$ cat src/rtl/mac_operand_sequencer.sv
// mac_operand_sequencer: holds operand vectors A and B written by a host, streams
// element pairs into a free-running multiply-accumulate unit on start, waits out
// the MAC pipeline, then reports the run's dot product as the accumulator delta.
// Optional feature macro: MAC_OPERAND_SEQUENCER_ACC_CLR_EN adds an acc_clr pulse
// for MACs with a synchronous clear and reports mac_result directly.
module mac_operand_sequencer #(
  parameter int DATA_W  = 16,
  parameter int ACC_W   = 32,
  parameter int DEPTH   = 16,
  parameter int MAC_LAT = 2
) (
  input  logic                     clk,
  input  logic                     rst_n,
  input  logic                     wr_en,
  input  logic                     wr_sel,
  input  logic [$clog2(DEPTH)-1:0] wr_addr,
  input  logic [DATA_W-1:0]        wr_data,
  input  logic [$clog2(DEPTH):0]   len,
  input  logic                     start,
  output logic                     busy,
  output logic [DATA_W-1:0]        op_a,
  output logic [DATA_W-1:0]        op_b,
  output logic                     op_valid,
  input  logic [ACC_W-1:0]         mac_result,
  output logic [ACC_W-1:0]         result,
  output logic                     done
`ifdef MAC_OPERAND_SEQUENCER_ACC_CLR_EN
  ,
  output logic                     acc_clr
`endif
);

  localparam int AW = $clog2(DEPTH);
  localparam int CW = $clog2(MAC_LAT + 1);

  localparam logic [1:0] S_IDLE  = 2'd0;
  localparam logic [1:0] S_ISSUE = 2'd1;
  localparam logic [1:0] S_DRAIN = 2'd2;
  localparam logic [1:0] S_DONE  = 2'd3;

  localparam logic [AW:0]   LEN_MAX    = (AW+1)'(DEPTH);
  localparam logic [CW-1:0] LAST_DRAIN = CW'(MAC_LAT - 1);

  logic [1:0]        r_state;
  logic [DATA_W-1:0] r_buf_a [DEPTH];
  logic [DATA_W-1:0] r_buf_b [DEPTH];
  logic [AW:0]       r_len_q;
  logic [AW:0]       r_idx;
  logic [CW-1:0]     r_drain_cnt;
  logic [DATA_W-1:0] r_op_a;
  logic [DATA_W-1:0] r_op_b;
  logic              r_op_valid;
  logic              r_busy;
  logic [ACC_W-1:0]  r_result;
  logic              r_done;

  logic              w_idle;
  logic              w_wr;
  logic              w_start;
  logic [AW:0]       w_len_clamped;
  logic [DATA_W-1:0] w_first_a;
  logic [DATA_W-1:0] w_first_b;
  logic [ACC_W-1:0]  w_base;

  assign w_idle        = (r_state == S_IDLE);
  assign w_wr          = wr_en && w_idle;
  assign w_start       = start && w_idle;
  assign w_len_clamped = (len > LEN_MAX) ? LEN_MAX : len;

  // Element 0 is loaded at the start edge, so a same-cycle host write to it is forwarded.
  assign w_first_a = (w_wr && !wr_sel && (wr_addr == '0)) ? wr_data : r_buf_a[0];
  assign w_first_b = (w_wr &&  wr_sel && (wr_addr == '0)) ? wr_data : r_buf_b[0];

  // Host write port into the operand buffers; only honoured while idle.
  always_ff @(posedge clk or negedge rst_n) begin
    if (!rst_n) begin
      for (int i = 0; i < DEPTH; i++) begin
        r_buf_a[i] <= '0;
        r_buf_b[i] <= '0;
      end
    end else if (w_wr) begin
      if (wr_sel) r_buf_b[wr_addr] <= wr_data;
      else        r_buf_a[wr_addr] <= wr_data;
    end
  end

`ifdef MAC_OPERAND_SEQUENCER_ACC_CLR_EN
  logic r_acc_clr;

  // Clear pulse lands in the first cycle of the run, ahead of the first product.
  always_ff @(posedge clk or negedge rst_n) begin
    if (!rst_n) r_acc_clr <= 1'b0;
    else        r_acc_clr <= w_start;
  end

  assign acc_clr = r_acc_clr;
  assign w_base  = '0;
`else
  logic [ACC_W-1:0] r_base;

  // Snapshot of the accumulator at start; it is stable while idle since operands are 0.
  always_ff @(posedge clk or negedge rst_n) begin
    if (!rst_n)       r_base <= '0;
    else if (w_start) r_base <= mac_result;
  end

  assign w_base = r_base;
`endif

  // Run sequencing: IDLE -> ISSUE (len_q cycles) -> DRAIN (MAC_LAT cycles) -> DONE.
  always_ff @(posedge clk or negedge rst_n) begin
    if (!rst_n) begin
      r_state     <= S_IDLE;
      r_len_q     <= '0;
      r_idx       <= '0;
      r_drain_cnt <= '0;
      r_op_a      <= '0;
      r_op_b      <= '0;
      r_op_valid  <= 1'b0;
      r_busy      <= 1'b0;
      r_result    <= '0;
      r_done      <= 1'b0;
    end else begin
      case (r_state)
        S_IDLE: begin
          r_done <= 1'b0;
          if (w_start) begin
            r_len_q     <= w_len_clamped;
            r_busy      <= 1'b1;
            r_drain_cnt <= '0;
            if (w_len_clamped != '0) begin
              r_state    <= S_ISSUE;
              r_op_a     <= w_first_a;
              r_op_b     <= w_first_b;
              r_op_valid <= 1'b1;
              r_idx      <= (AW+1)'(1);
            end else begin
              r_state <= S_DRAIN;
            end
          end
        end
        S_ISSUE: begin
          if (r_idx == r_len_q) begin
            r_state     <= S_DRAIN;
            r_op_a      <= '0;
            r_op_b      <= '0;
            r_op_valid  <= 1'b0;
            r_drain_cnt <= '0;
          end else begin
            r_op_a <= r_buf_a[r_idx[AW-1:0]];
            r_op_b <= r_buf_b[r_idx[AW-1:0]];
            r_idx  <= r_idx + (AW+1)'(1);
          end
        end
        S_DRAIN: begin
          if (r_drain_cnt == LAST_DRAIN) begin
            r_state  <= S_DONE;
            r_result <= mac_result - w_base;
            r_done   <= 1'b1;
            r_busy   <= 1'b0;
          end else begin
            r_drain_cnt <= r_drain_cnt + CW'(1);
          end
        end
        default: begin
          r_state <= S_IDLE;
          r_done  <= 1'b0;
          r_idx   <= '0;
        end
      endcase
    end
  end

  assign busy     = r_busy;
  assign op_a     = r_op_a;
  assign op_b     = r_op_b;
  assign op_valid = r_op_valid;
  assign result   = r_result;
  assign done     = r_done;

endmodule

$ cat config.mk
export PLATFORM = asap7
export DESIGN_NAME = mac_operand_sequencer
export DESIGN_NICKNAME = d
export VERILOG_FILES = /design/src/rtl/mac_operand_sequencer.sv
export SDC_FILE = /design/constraint.sdc
export NUM_CORES = 1
export LEC_CHECK = 0
export BUFFER_PORTS_ARGS = -buffer_cell BUFx3_ASAP7_75t_R
export CORE_ASPECT_RATIO = 1.25
export CORE_UTILIZATION = 35
export CORNER = BC
export DETAILED_ROUTE_END_ITERATION = 7
export PLACE_DENSITY_LB_ADDON = 0.1
export SYNTH_ARGS = -nofsm -noshare
export SYNTH_HDL_FRONTEND = slang
export SYNTH_SLANG_ARGS = --single-unit
$ cat constraint.sdc
# times in ps, capacitances in fF
create_clock -name clk -period 280 [get_ports clk]
set_input_delay 28 -clock clk [delete_from_list [all_inputs] [get_ports clk]]
set_output_delay 28 -clock clk [all_outputs]
set_load 1 [all_outputs]
==> results.sh, run 1 <==
export IMPL_outcome="completed"
export IMPL_cts_htree_levels=2
export IMPL_cp_common_cell="OA21x2"
export IMPL_dieHeight_um=44.19
export IMPL_place_area_sq_um=544.5
export IMPL_maxCapViolations=0
export IMPL_ys_types=43
export IMPL_grt_use_total=0.1039
export IMPL_place_congestion=0.5540
export IMPL_r2r_cells=7
export IMPL_synthCells=3538
export IMPL_synth_seq_cells=625
export IMPL_io_pins=129
export IMPL_clk_pin_slew_ps=16
export IMPL_postRouteAntennaNets=0
export IMPL_rrSetupSlack_ps=5
export IMPL_synth_area_per_cell_sq_um=0.1409
export IMPL_r2r_start="r_idx[2]"
export IMPL_wire_per_inst_um=2.910
export IMPL_cts_buffers=36
export IMPL_ys_seq_area_frac=0.4753
export IMPL_min_delay_path_class="in2reg"
export IMPL_final_cell_mix="AO21x1 (756), DFFASRHQNx1 (625), TIEHIx1 (625), NOR2x1 (496), OA211x2 (238)"
export IMPL_root_buffer="BUFx8"
export IMPL_initial_core_util=0.3535
export IMPL_core_rowCount=155
export IMPL_die_area_sq_um=1580
export IMPL_rsz0062_at_grt="no"
export IMPL_routed_wirelength_um=14010
export IMPL_avgViaCountPerCell=7.501
export IMPL_drc_errors=0
export IMPL_setup_violations=0
export IMPL_crit_arrival_ps=343
export IMPL_hp_start="wr_data[5]"
export IMPL_ir_worst_vdd_v=0.007008
export IMPL_die_x_um=35.76
export IMPL_path_cells="BUFx6f, OA211x2, OR3x1, AO21x1, OA21x2, AO32x1, OA21x2"
export IMPL_coreArea_sq_um=1410
export IMPL_finalInstanceArea_sq_um=574.8
export IMPL_crit_required_ps=348
export IMPL_grt_pass1_vias=31340
export IMPL_io_buffers=128
export IMPL_critPathMaxFanout=41
export IMPL_tightest_slew_ps=270.8
export IMPL_holdPathEnd="r_buf_a[21]"
export IMPL_power_density_nw_per_um2=32450
export IMPL_clock_path_buffers=3
export IMPL_antenna_cells=0
export IMPL_fmax_mhz=3634
export IMPL_slowest_stage="DFFASRHQNx1"
export IMPL_worstSkewPairLatency_ps=75
export IMPL_worstSetupPathType="reg2reg"
export IMPL_dpl_hpwl_um=9143
export IMPL_grt_pass1_wl_um=20140
export IMPL_grt_max_degree=106
export IMPL_fin_crit_sh=0.9829
export IMPL_final_common_cell="AO21x1"
export IMPL_cts_resized=0
export IMPL_yosys_warnings=1
export IMPL_reg2reg_to="op_a[8]"
export IMPL_hold_depth=4
export IMPL_area_growth_synth_to_final_pct=15.30
export IMPL_cts_tree="built"
export IMPL_slew_violations=0
export IMPL_drive_above_1_share=0.2832
export IMPL_vias=36130
export IMPL_slew_headroom=0.1538
export IMPL_cts_sinks=625
export IMPL_fin_crit_ps=275.2
export IMPL_netlist_area_sq_um=498.5
export IMPL_overflow=0
export IMPL_first_iter_violations=717
export IMPL_start_kind="flop"
export IMPL_setup_tns_ps=0
export IMPL_nets=4467
export IMPL_leakage_nw=308.9
export IMPL_fin_skew_ps=7.970
export IMPL_hold_viol=0
export IMPL_max_stage_delay_ps=57
export IMPL_end_kind="flop"
export IMPL_drt_first_pass_iters=4
final cells by class:
cell class | instances | area [sq um]
tie cells | 625 | 27.34
clock buffers | 48 | 13.43
repair buffers | 494 | 44.08
flip-flops and latches | 625 | 236.9
multi-input cells | 2401 | 230.3
clock inverters | 14 | 1.633
fillers | 7206 | 835.4
well taps | 388 | 11.31
inverters | 221 | 9.725
synthesized netlist by cell type:
master | n | share of area
OA211x2 | 238 | 0.056
BUFx4f | 2 | 0.00047
OA31x2 | 1 | 0.00044
OR5x1 | 1 | 0.00023
XNOR2x2 | 16 | 0.0051
OA22x2 | 1 | 0.00029
OA21x2 | 121 | 0.025
OR2x2 | 92 | 0.016
OAI22x1 | 32 | 0.0094
NAND2x1 | 223 | 0.039
AOI221x1 | 1 | 0.00041
OAI21x1 | 11 | 0.0026
BUFx3 | 6 | 0.0011
BUFx6f | 3 | 0.00088
NAND3x1 | 5 | 0.0016
AOI21x1 | 12 | 0.0028
OA222x2 | 1 | 0.00035
XOR2x2 | 42 | 0.014
AND3x1 | 26 | 0.0046
OR3x2 | 1 | 0.00020
AOI22x1 | 4 | 0.0012
AOI211x1 | 4 | 0.0014
OR4x1 | 4 | 0.00082
INVx1 | 221 | 0.019
TIEHIx1 | 1 | 0.000088
OR5x2 | 1 | 0.00026
AO31x2 | 2 | 0.00094
FAx1 | 1 | 0.00041
AO22x1 | 4 | 0.0011
NOR3x1 | 3 | 0.00097
AO21x1 | 756 | 0.13
AO32x1 | 16 | 0.0037
MAJx2 | 8 | 0.0021
AND4x1 | 16 | 0.0033
AO221x1 | 10 | 0.0029
BUFx2 | 279 | 0.041
NOR2x1 | 496 | 0.087
AND2x4 | 2 | 0.00058
AO211x2 | 5 | 0.0023
AND2x2 | 163 | 0.029
AND5x1 | 2 | 0.00047
DFFASRHQNx1 | 625 | 0.48
OR3x1 | 80 | 0.014
cells by family (layout without fill, tap and decap cells):
kind of cell	Yosys count	after routing	synth area share
DFF	625	625	0.4753
AOI/OAI and AO/OA	1219	1219	0.2429
xor gates and xnor gates	58	58	0.01866
and+or+nand+nor	1115	1115	0.1979
buffers and inverters	511	777	0.06259
other	1	625	0.00008774
adders and majority gates	9	9	0.002515
how the worst max path moves through the flow:
stage               from    endpoint  slack (ps)  cells after the start
2_1_floorplan  r_base[0]  result[28]          31                      9
3_3_place_gp    r_idx[0]     op_b[3]          20                     10
3_5_place_dp    r_idx[0]     op_b[3]          18                     10
4_1_cts         r_idx[0]     op_b[3]          14                     10
5_1_grt         r_idx[2]     op_b[0]         0.2                      7
6_report        r_idx[2]     op_a[8]           5                      7
report_power, final:
part	leakage [nW]	switching (mW)	internal (mW)
clock network	14.3	1.28	1.38
logic	217	3.98	5.01
registers	77.9	1.20	5.79
worst max-delay path, delay by kind of cell, from the launching register on:
family	cells	cell delay (ps)
buffers and inverters	1	24
DFF	1	57
AOI/OAI and AO/OA	5	132
and+or+nand+nor	1	22
flip-flops by register name, indices dropped and copies added, names as in the netlist:
name / count
r_buf_b: 256
r_len_q: 5
op_a: 16
result: 32
r_idx: 5
done: 1
r_state: 2
r_base: 32
r_drain_cnt: 2
r_buf_a: 256
busy: 1
op_b: 16
op_valid: 1
stage by stage:
step,setup WS (ps),instances,hold WS [ps],utilization,total power [mW]
2_1_floorplan,30.54,4162,11.10,-,14.41
3_3_place_gp,19.66,4546,32.89,0.3862,15.86
3_5_place_dp,18.47,4546,34.59,0.3862,15.87
4_1_cts,13.87,4815,0.5233,0.4075,18.72
5_1_grt,0.2244,4816,1.799,0.4076,19.27
6_report,4.795,4816,9.329,0.4076,18.65
timing repair:
action                                 in CTS  in global routing
endpoints found under the hold margin     811                  0
setup buffers                               0                  1
hold buffers                              207                  0
setup endpoints to repair                   0                  6
per-layer routing:
layer  routed length (um)  track usage  share of wire
M2                   5536       0.2494           0.40
M4                   1003      0.01541          0.072
M5                    168      0.01071          0.012
M3                   7304       0.2278           0.52
M6                      0            0              0
M7                      0            0              0
No activity file was read; power rests on OpenSTA's default activity.
==> inputs of run 2 (changes only) <==
--- a/config.mk
+++ b/config.mk
@@ -6,10 +6,12 @@
 export NUM_CORES = 1
 export LEC_CHECK = 0
 export BUFFER_PORTS_ARGS = -buffer_cell BUFx3_ASAP7_75t_R
-export CORE_ASPECT_RATIO = 1.25
+export CORE_ASPECT_RATIO = 0.6
 export CORE_UTILIZATION = 35
 export CORNER = BC
+export CTS_CLUSTER_DIAMETER = 10
 export DETAILED_ROUTE_END_ITERATION = 7
+export MAX_ROUTING_LAYER = M5
 export PLACE_DENSITY_LB_ADDON = 0.1
 export SYNTH_ARGS = -nofsm -noshare
 export SYNTH_HDL_FRONTEND = slang
==> run 2 against run 1 <==
Net effect: via count is 1.7% higher; clock power rose by 23%; worst hold slack got worse by 3.2 ps; flip-flop and latch count unchanged; final area rose by 0.20%; total power increased by 4.7%; core utilization grew 0.21 points; critical path depth grew 1; global-route usage grew 3.3 points; critical endpoint is now op_a[2].
==> results.sh, run 2 (synthesized netlist as in run 1, its figures left out) <==
export IMPL_outcome="completed"
export IMPL_place_congestion=0.6292
export IMPL_cts_htree_levels=2
export IMPL_min_delay_path_class="in2async"
export IMPL_r2r_cells=8
export IMPL_fin_crit_ps=278.5
export IMPL_crit_required_ps=342
export IMPL_end_kind="flop"
export IMPL_p_sw_mw=6.578
export IMPL_clk_pin_slew_ps=14
export IMPL_maxCapViolations=0
export IMPL_root_buffer="BUFx16f"
export IMPL_drc_errors=0
export IMPL_grt_use_total=0.1371
export IMPL_worstSkewPairLatency_ps=71
export IMPL_hold_viol=0
export IMPL_crit_path_start="r_idx[2]"
export IMPL_postRouteAntennaNets=0
export IMPL_power_frac_seq=0.359
export IMPL_largestRegisters="r_buf_a: 256 flops, r_buf_b: 256 flops"
export IMPL_initial_core_util=0.3547
export IMPL_antenna_cells=0
export IMPL_dp_cells=4425
export IMPL_first_iter_violations=1019
export IMPL_power_switching_share=0.3368
export IMPL_avgViaCountPerCell=7.881
export IMPL_slew_violations=0
export IMPL_io_buffers=128
export IMPL_routed_wirelength_um=14300
export IMPL_fin_crit_sh=0.9945
export IMPL_drive_above_1_share=0.2789
export IMPL_tightest_slew_ps=263.3
export IMPL_io_pins=129
export IMPL_die_x_um=50.72
export IMPL_dieHeight_um=31.23
export IMPL_vias=36760
export IMPL_num_fill_cells=7091
export IMPL_grt_pass1_vias=30240
export IMPL_grt_pass1_wl_um=20300
export IMPL_clock_path_buffers=3
export IMPL_final_cell_mix="AO21x1 (752), DFFASRHQNx1 (625), TIEHIx1 (625), NOR2x1 (496), OA211x2 (238)"
export IMPL_setup_violations=0
export IMPL_wire_per_inst_um=3.065
export IMPL_leakage_nw=315.8
export IMPL_final_common_cell="AO21x1"
export IMPL_power_frac_comb=0.472
export IMPL_nets=4433
export IMPL_coreArea_sq_um=1406
export IMPL_power_density_nw_per_um2=33910
export IMPL_worstSetupPathType="reg2reg"
export IMPL_p_int_mw=12.95
export IMPL_die_area_sq_um=1584
export IMPL_rsz0062_at_grt="yes"
export IMPL_cts_sinks=625
export IMPL_fmax_mhz=3591
export IMPL_core_rowCount=107
export IMPL_slew_headroom=0.1773
export IMPL_ir_worst_vdd_v=0.01266
export IMPL_crit_arrival_ps=341
export IMPL_pwr_share_clk=0.168
export IMPL_critPathMaxFanout=31
export IMPL_cts_tree="built"
export IMPL_r2r_start="r_idx[2]"
export IMPL_start_kind="flop"
export IMPL_fin_cells=4664
export IMPL_fin_skew_ps=8.693
export IMPL_cts_buffers=35
export IMPL_drt_first_pass_iters=4
export IMPL_overflow=0
export IMPL_setup_tns_ps=0
export IMPL_area_growth_synth_to_final_pct=15.53
export IMPL_dpl_hpwl_um=9380
export IMPL_grt_max_degree=85
run 2: cell types whose count changed in the layout (fill, tap and decap cells not counted), sizes merged:
cell	previous run	this run
INV	233	226
BUF	542	517
run 2: critical path: stages, from the launching register on:
cell,delay [ps]
DFFASRHQNx1,46
BUFx3,18
BUFx6f,16
OA211x2,56
OR3x1,27
AO21x1,23
OA21x2,15
AO32x1,22
OA21x2,17
run 2: layout make-up:
cell class | count | area [sq um] | share of cell area
inverters | 221 | 9.769 | 0.01696
tie cells | 625 | 27.34 | 0.04747
flip-flops and latches | 625 | 236.9 | 0.4114
clock buffers | 56 | 18.82 | 0.03268
clock inverters | 7 | 1.108 | 0.001924
multi-input cells | 2401 | 230.4 | 0.4001
repair buffers | 461 | 43.73 | 0.07592
well taps | 268 | 7.815 | 0.01357
run 2: power groups by stage:
stage          Sequential [mW]  Combinational [mW]  Clock [mW]
2_1_floorplan             6.93                7.48           0
3_3_place_gp              7.11                8.86           0
3_5_place_dp              7.08                8.86           0
4_1_cts                   7.02                9.05        3.32
5_1_grt                   7.11                9.62        3.42
6_report                  7.02                9.22        3.29
run 2: what timing repair did:
action | CTS | global route
setup buffers | 0 | 6
cloned | 0 | 4
resized for setup | 1 | 21
pin swaps | 0 | 5
hold buffers | 166 | 0
setup endpoints to repair | 3 | 31
endpoints found under the hold margin | 758 | 0
run 2: stage by stage:
step / setup WS (ps) / hold slack, ps / util / cell area, sq um / power (mW)
5_1_grt: -6.659 / 2.355 / 0.4097 / 575.9 / 20.15
6_report: 1.527 / 6.150 / 0.4097 / 575.9 / 19.53
2_1_floorplan: 30.54 / 11.10 / - / 525.8 / 14.41
3_3_place_gp: 0.7631 / 40.97 / 0.3850 / 541.2 / 15.96
3_5_place_dp: 0.4873 / 41.45 / 0.3850 / 541.2 / 15.94
4_1_cts: 2.402 / 0.07071 / 0.4079 / 573.3 / 19.38
run 2: layer usage:
layer | routed length (um) | track usage | share of wire | vias to the layer above
M3 | 5621 | 0.1679 | 0.39 | 1992
M4 | 1535 | 0.03488 | 0.11 | 186
M7 | 0 | - | 0 | -
M2 | 6899 | 0.3091 | 0.48 | 21670
M1 | - | - | - | 12910
M5 | 240 | 0.01321 | 0.017 | 0
M6 | 0 | - | 0 | 0
run 2: path summary, 6_finish.rpt:
path	end	slack, ps
hold / removal	r_buf_b[37]	6
hold reg to reg	r_len_q[3]	43
max in group asynchronous	r_buf_a[82]	152
setup / recovery	op_a[2]	2
setup reg to reg	op_a[2]	2
min in group clk	r_buf_a[221]	9
==> inputs of run 3 (changes only) <==
--- a/config.mk
+++ b/config.mk
@@ -12,7 +12,8 @@
 export CTS_CLUSTER_DIAMETER = 10
 export DETAILED_ROUTE_END_ITERATION = 7
 export MAX_ROUTING_LAYER = M5
-export PLACE_DENSITY_LB_ADDON = 0.1
+export PLACE_DENSITY = 0.59
+export REMOVE_ABC_BUFFERS = 1
 export SYNTH_ARGS = -nofsm -noshare
 export SYNTH_HDL_FRONTEND = slang
 export SYNTH_SLANG_ARGS = --single-unit
==> run 3 against run 2 <==
Net effect: critical endpoint is now op_b[3]; clock-buffer cell count fell by 11; via count barely moved; routed wire length fell by 7.9%; global-route usage is 1.0 points lower.
==> results.sh, run 3 (synthesized netlist as in run 1, its figures left out) <==
export IMPL_outcome="completed"
export IMPL_power_total_mw=18.96
export IMPL_clk_pin_slew_ps=22
export IMPL_overflow=0
export IMPL_drc_errors=0
export IMPL_dpl_hpwl_um=8478
export IMPL_worstSetupPathType="reg2reg"
export IMPL_leakage_nw=308.8
export IMPL_wl_m2_um=5841
export IMPL_ir_worst_vdd_v=0.01157
export IMPL_final_common_cell="AO21x1"
export IMPL_avgViaCountPerCell=7.914
export IMPL_wl_m4_um=1570
export IMPL_start_kind="flop"
export IMPL_maxCapViolations=0
export IMPL_critPathMaxFanout=37
export IMPL_io_pins=129
export IMPL_slew_violations=0
export IMPL_cts_setup_buffers=0
export IMPL_cts_htree_levels=2
export IMPL_power_density_nw_per_um2=33240
export IMPL_fin_skew_ps=8.901
export IMPL_end_kind="flop"
export IMPL_largestRegisters="r_buf_a: 256 flops, r_buf_b: 256 flops"
export IMPL_io_buffers=128
export IMPL_wl_m3_um=5471
export IMPL_area_growth_synth_to_final_pct=14.39
export IMPL_dieHeight_um=31.23
export IMPL_setup_ws_ps=3.034
export IMPL_initial_core_util=0.3547
export IMPL_setup_violations=0
export IMPL_worstSkewPairLatency_ps=72
export IMPL_crit_path_start="r_idx[2]"
export IMPL_highest_layer="M5"
export IMPL_first_iter_violations=1190
export IMPL_fmax_mhz=3611
export IMPL_vias=36720
export IMPL_grt_use_total=0.1267
export IMPL_grt_pass1_wl_um=19160
export IMPL_wire_per_inst_um=2.837
export IMPL_fin_crit_sh=0.9892
export IMPL_fin_crit_ps=277.0
export IMPL_cts_buffers=34
export IMPL_core_rowCount=107
export IMPL_coreArea_sq_um=1406
export IMPL_nets=4412
export IMPL_regArea_sq_um=236.9
export IMPL_multiInputGateArea_sq_um=230.3
export IMPL_routed_wirelength_um=13160
export IMPL_r2r_start="r_idx[2]"
export IMPL_num_fill_cells=6849
export IMPL_die_area_sq_um=1584
export IMPL_root_buffer="BUFx16f"
export IMPL_clock_path_buffers=3
export IMPL_antenna_cells=0
export IMPL_cts_sinks=625
export IMPL_cts_resized=0
export IMPL_grt_pass1_vias=30700
export IMPL_postRouteAntennaNets=0
export IMPL_rsz0062_at_grt="no"
export IMPL_grt_max_degree=136
export IMPL_drive_above_1_share=0.2740
export IMPL_die_x_um=50.72
export IMPL_hp_start="wr_data[15]"
export IMPL_slew_headroom=0.4748
export IMPL_place_congestion=0.6325
export IMPL_drt_first_pass_iters=5
export IMPL_tightest_slew_ps=168.1
export IMPL_pre_cts_slack_ps=21.57
export IMPL_hold_viol=0
export IMPL_crit_required_ps=343
export IMPL_final_cell_mix="AO21x1 (756), DFFASRHQNx1 (625), TIEHIx1 (625), NOR2x1 (496), OA211x2 (238)"
export IMPL_min_delay_path_class="in2reg"
export IMPL_cts_tree="built"
export IMPL_crit_arrival_ps=340
run 3: layout make-up:
cell class | count | share of cell area
flip-flops and latches | 625 | 0.4155
well taps | 268 | 0.01370
tie cells | 625 | 0.04794
inverters | 221 | 0.01705
clock buffers | 45 | 0.02792
multi-input cells | 2401 | 0.4039
clock inverters | 14 | 0.003631
repair buffers | 441 | 0.07034
run 3: worst paths after layout:
path                                end  slack [ps]  cells after the start
max                             op_b[3]           3                      7
min                        r_buf_a[191]           5                      3
max reg2reg                     op_b[3]           3                      7
min reg2reg                  r_len_q[1]          42                      1
max in group asynchronous      op_a[12]         136                      6
min in group asynchronous       op_b[1]          11                      4
run 3: metal layers:
| metal | track usage | vias to the layer above |
|---|---|---|
| M7 | - | - |
| M6 | - | 0 |
| M5 | 0.01328 | 0 |
| M4 | 0.02205 | 198 |
| M3 | 0.1661 | 2451 |
| M2 | 0.2809 | 21210 |
| M1 | - | 12860 |
run 3: stage by stage:
stage / cell area [sq um] / setup TNS [ps] / hold slack [ps] / utilization / instances
finish: 570.3 / 0 / 4.527 / 0.4057 / 4640
global route: 570.3 / 0 / 3.857 / 0.4057 / 4640
CTS: 569.9 / 0 / 0.003803 / 0.4055 / 4639
detailed placement: 539.3 / 0 / 36.63 / 0.3837 / 4407
global placement: 539.3 / 0 / 36.77 / 0.3837 / 4407
floorplan: 504.3 / -81497 / 11.10 / - / 3872
run 3: what timing repair did:
action,CTS,global route
hold buffers,173,0
hold endpoints to repair,715,0
setup endpoints to repair,0,1
run 3: critical path, stage by stage (launching register included):
cell and delay (ps):
DFFASRHQNx1 55, BUFx3 31, OA211x2 56, OR3x1 21, AO21x1 16, OA211x2 26, AO21x1 16, OA21x2 17
run 3: where the power goes:
part	switching (mW)	leakage, nW	internal (mW)
combinational	3.95	213	4.99
sequential	1.22	77.9	5.78
clock	1.29	17.5	1.73
total	6.46	309	12.5
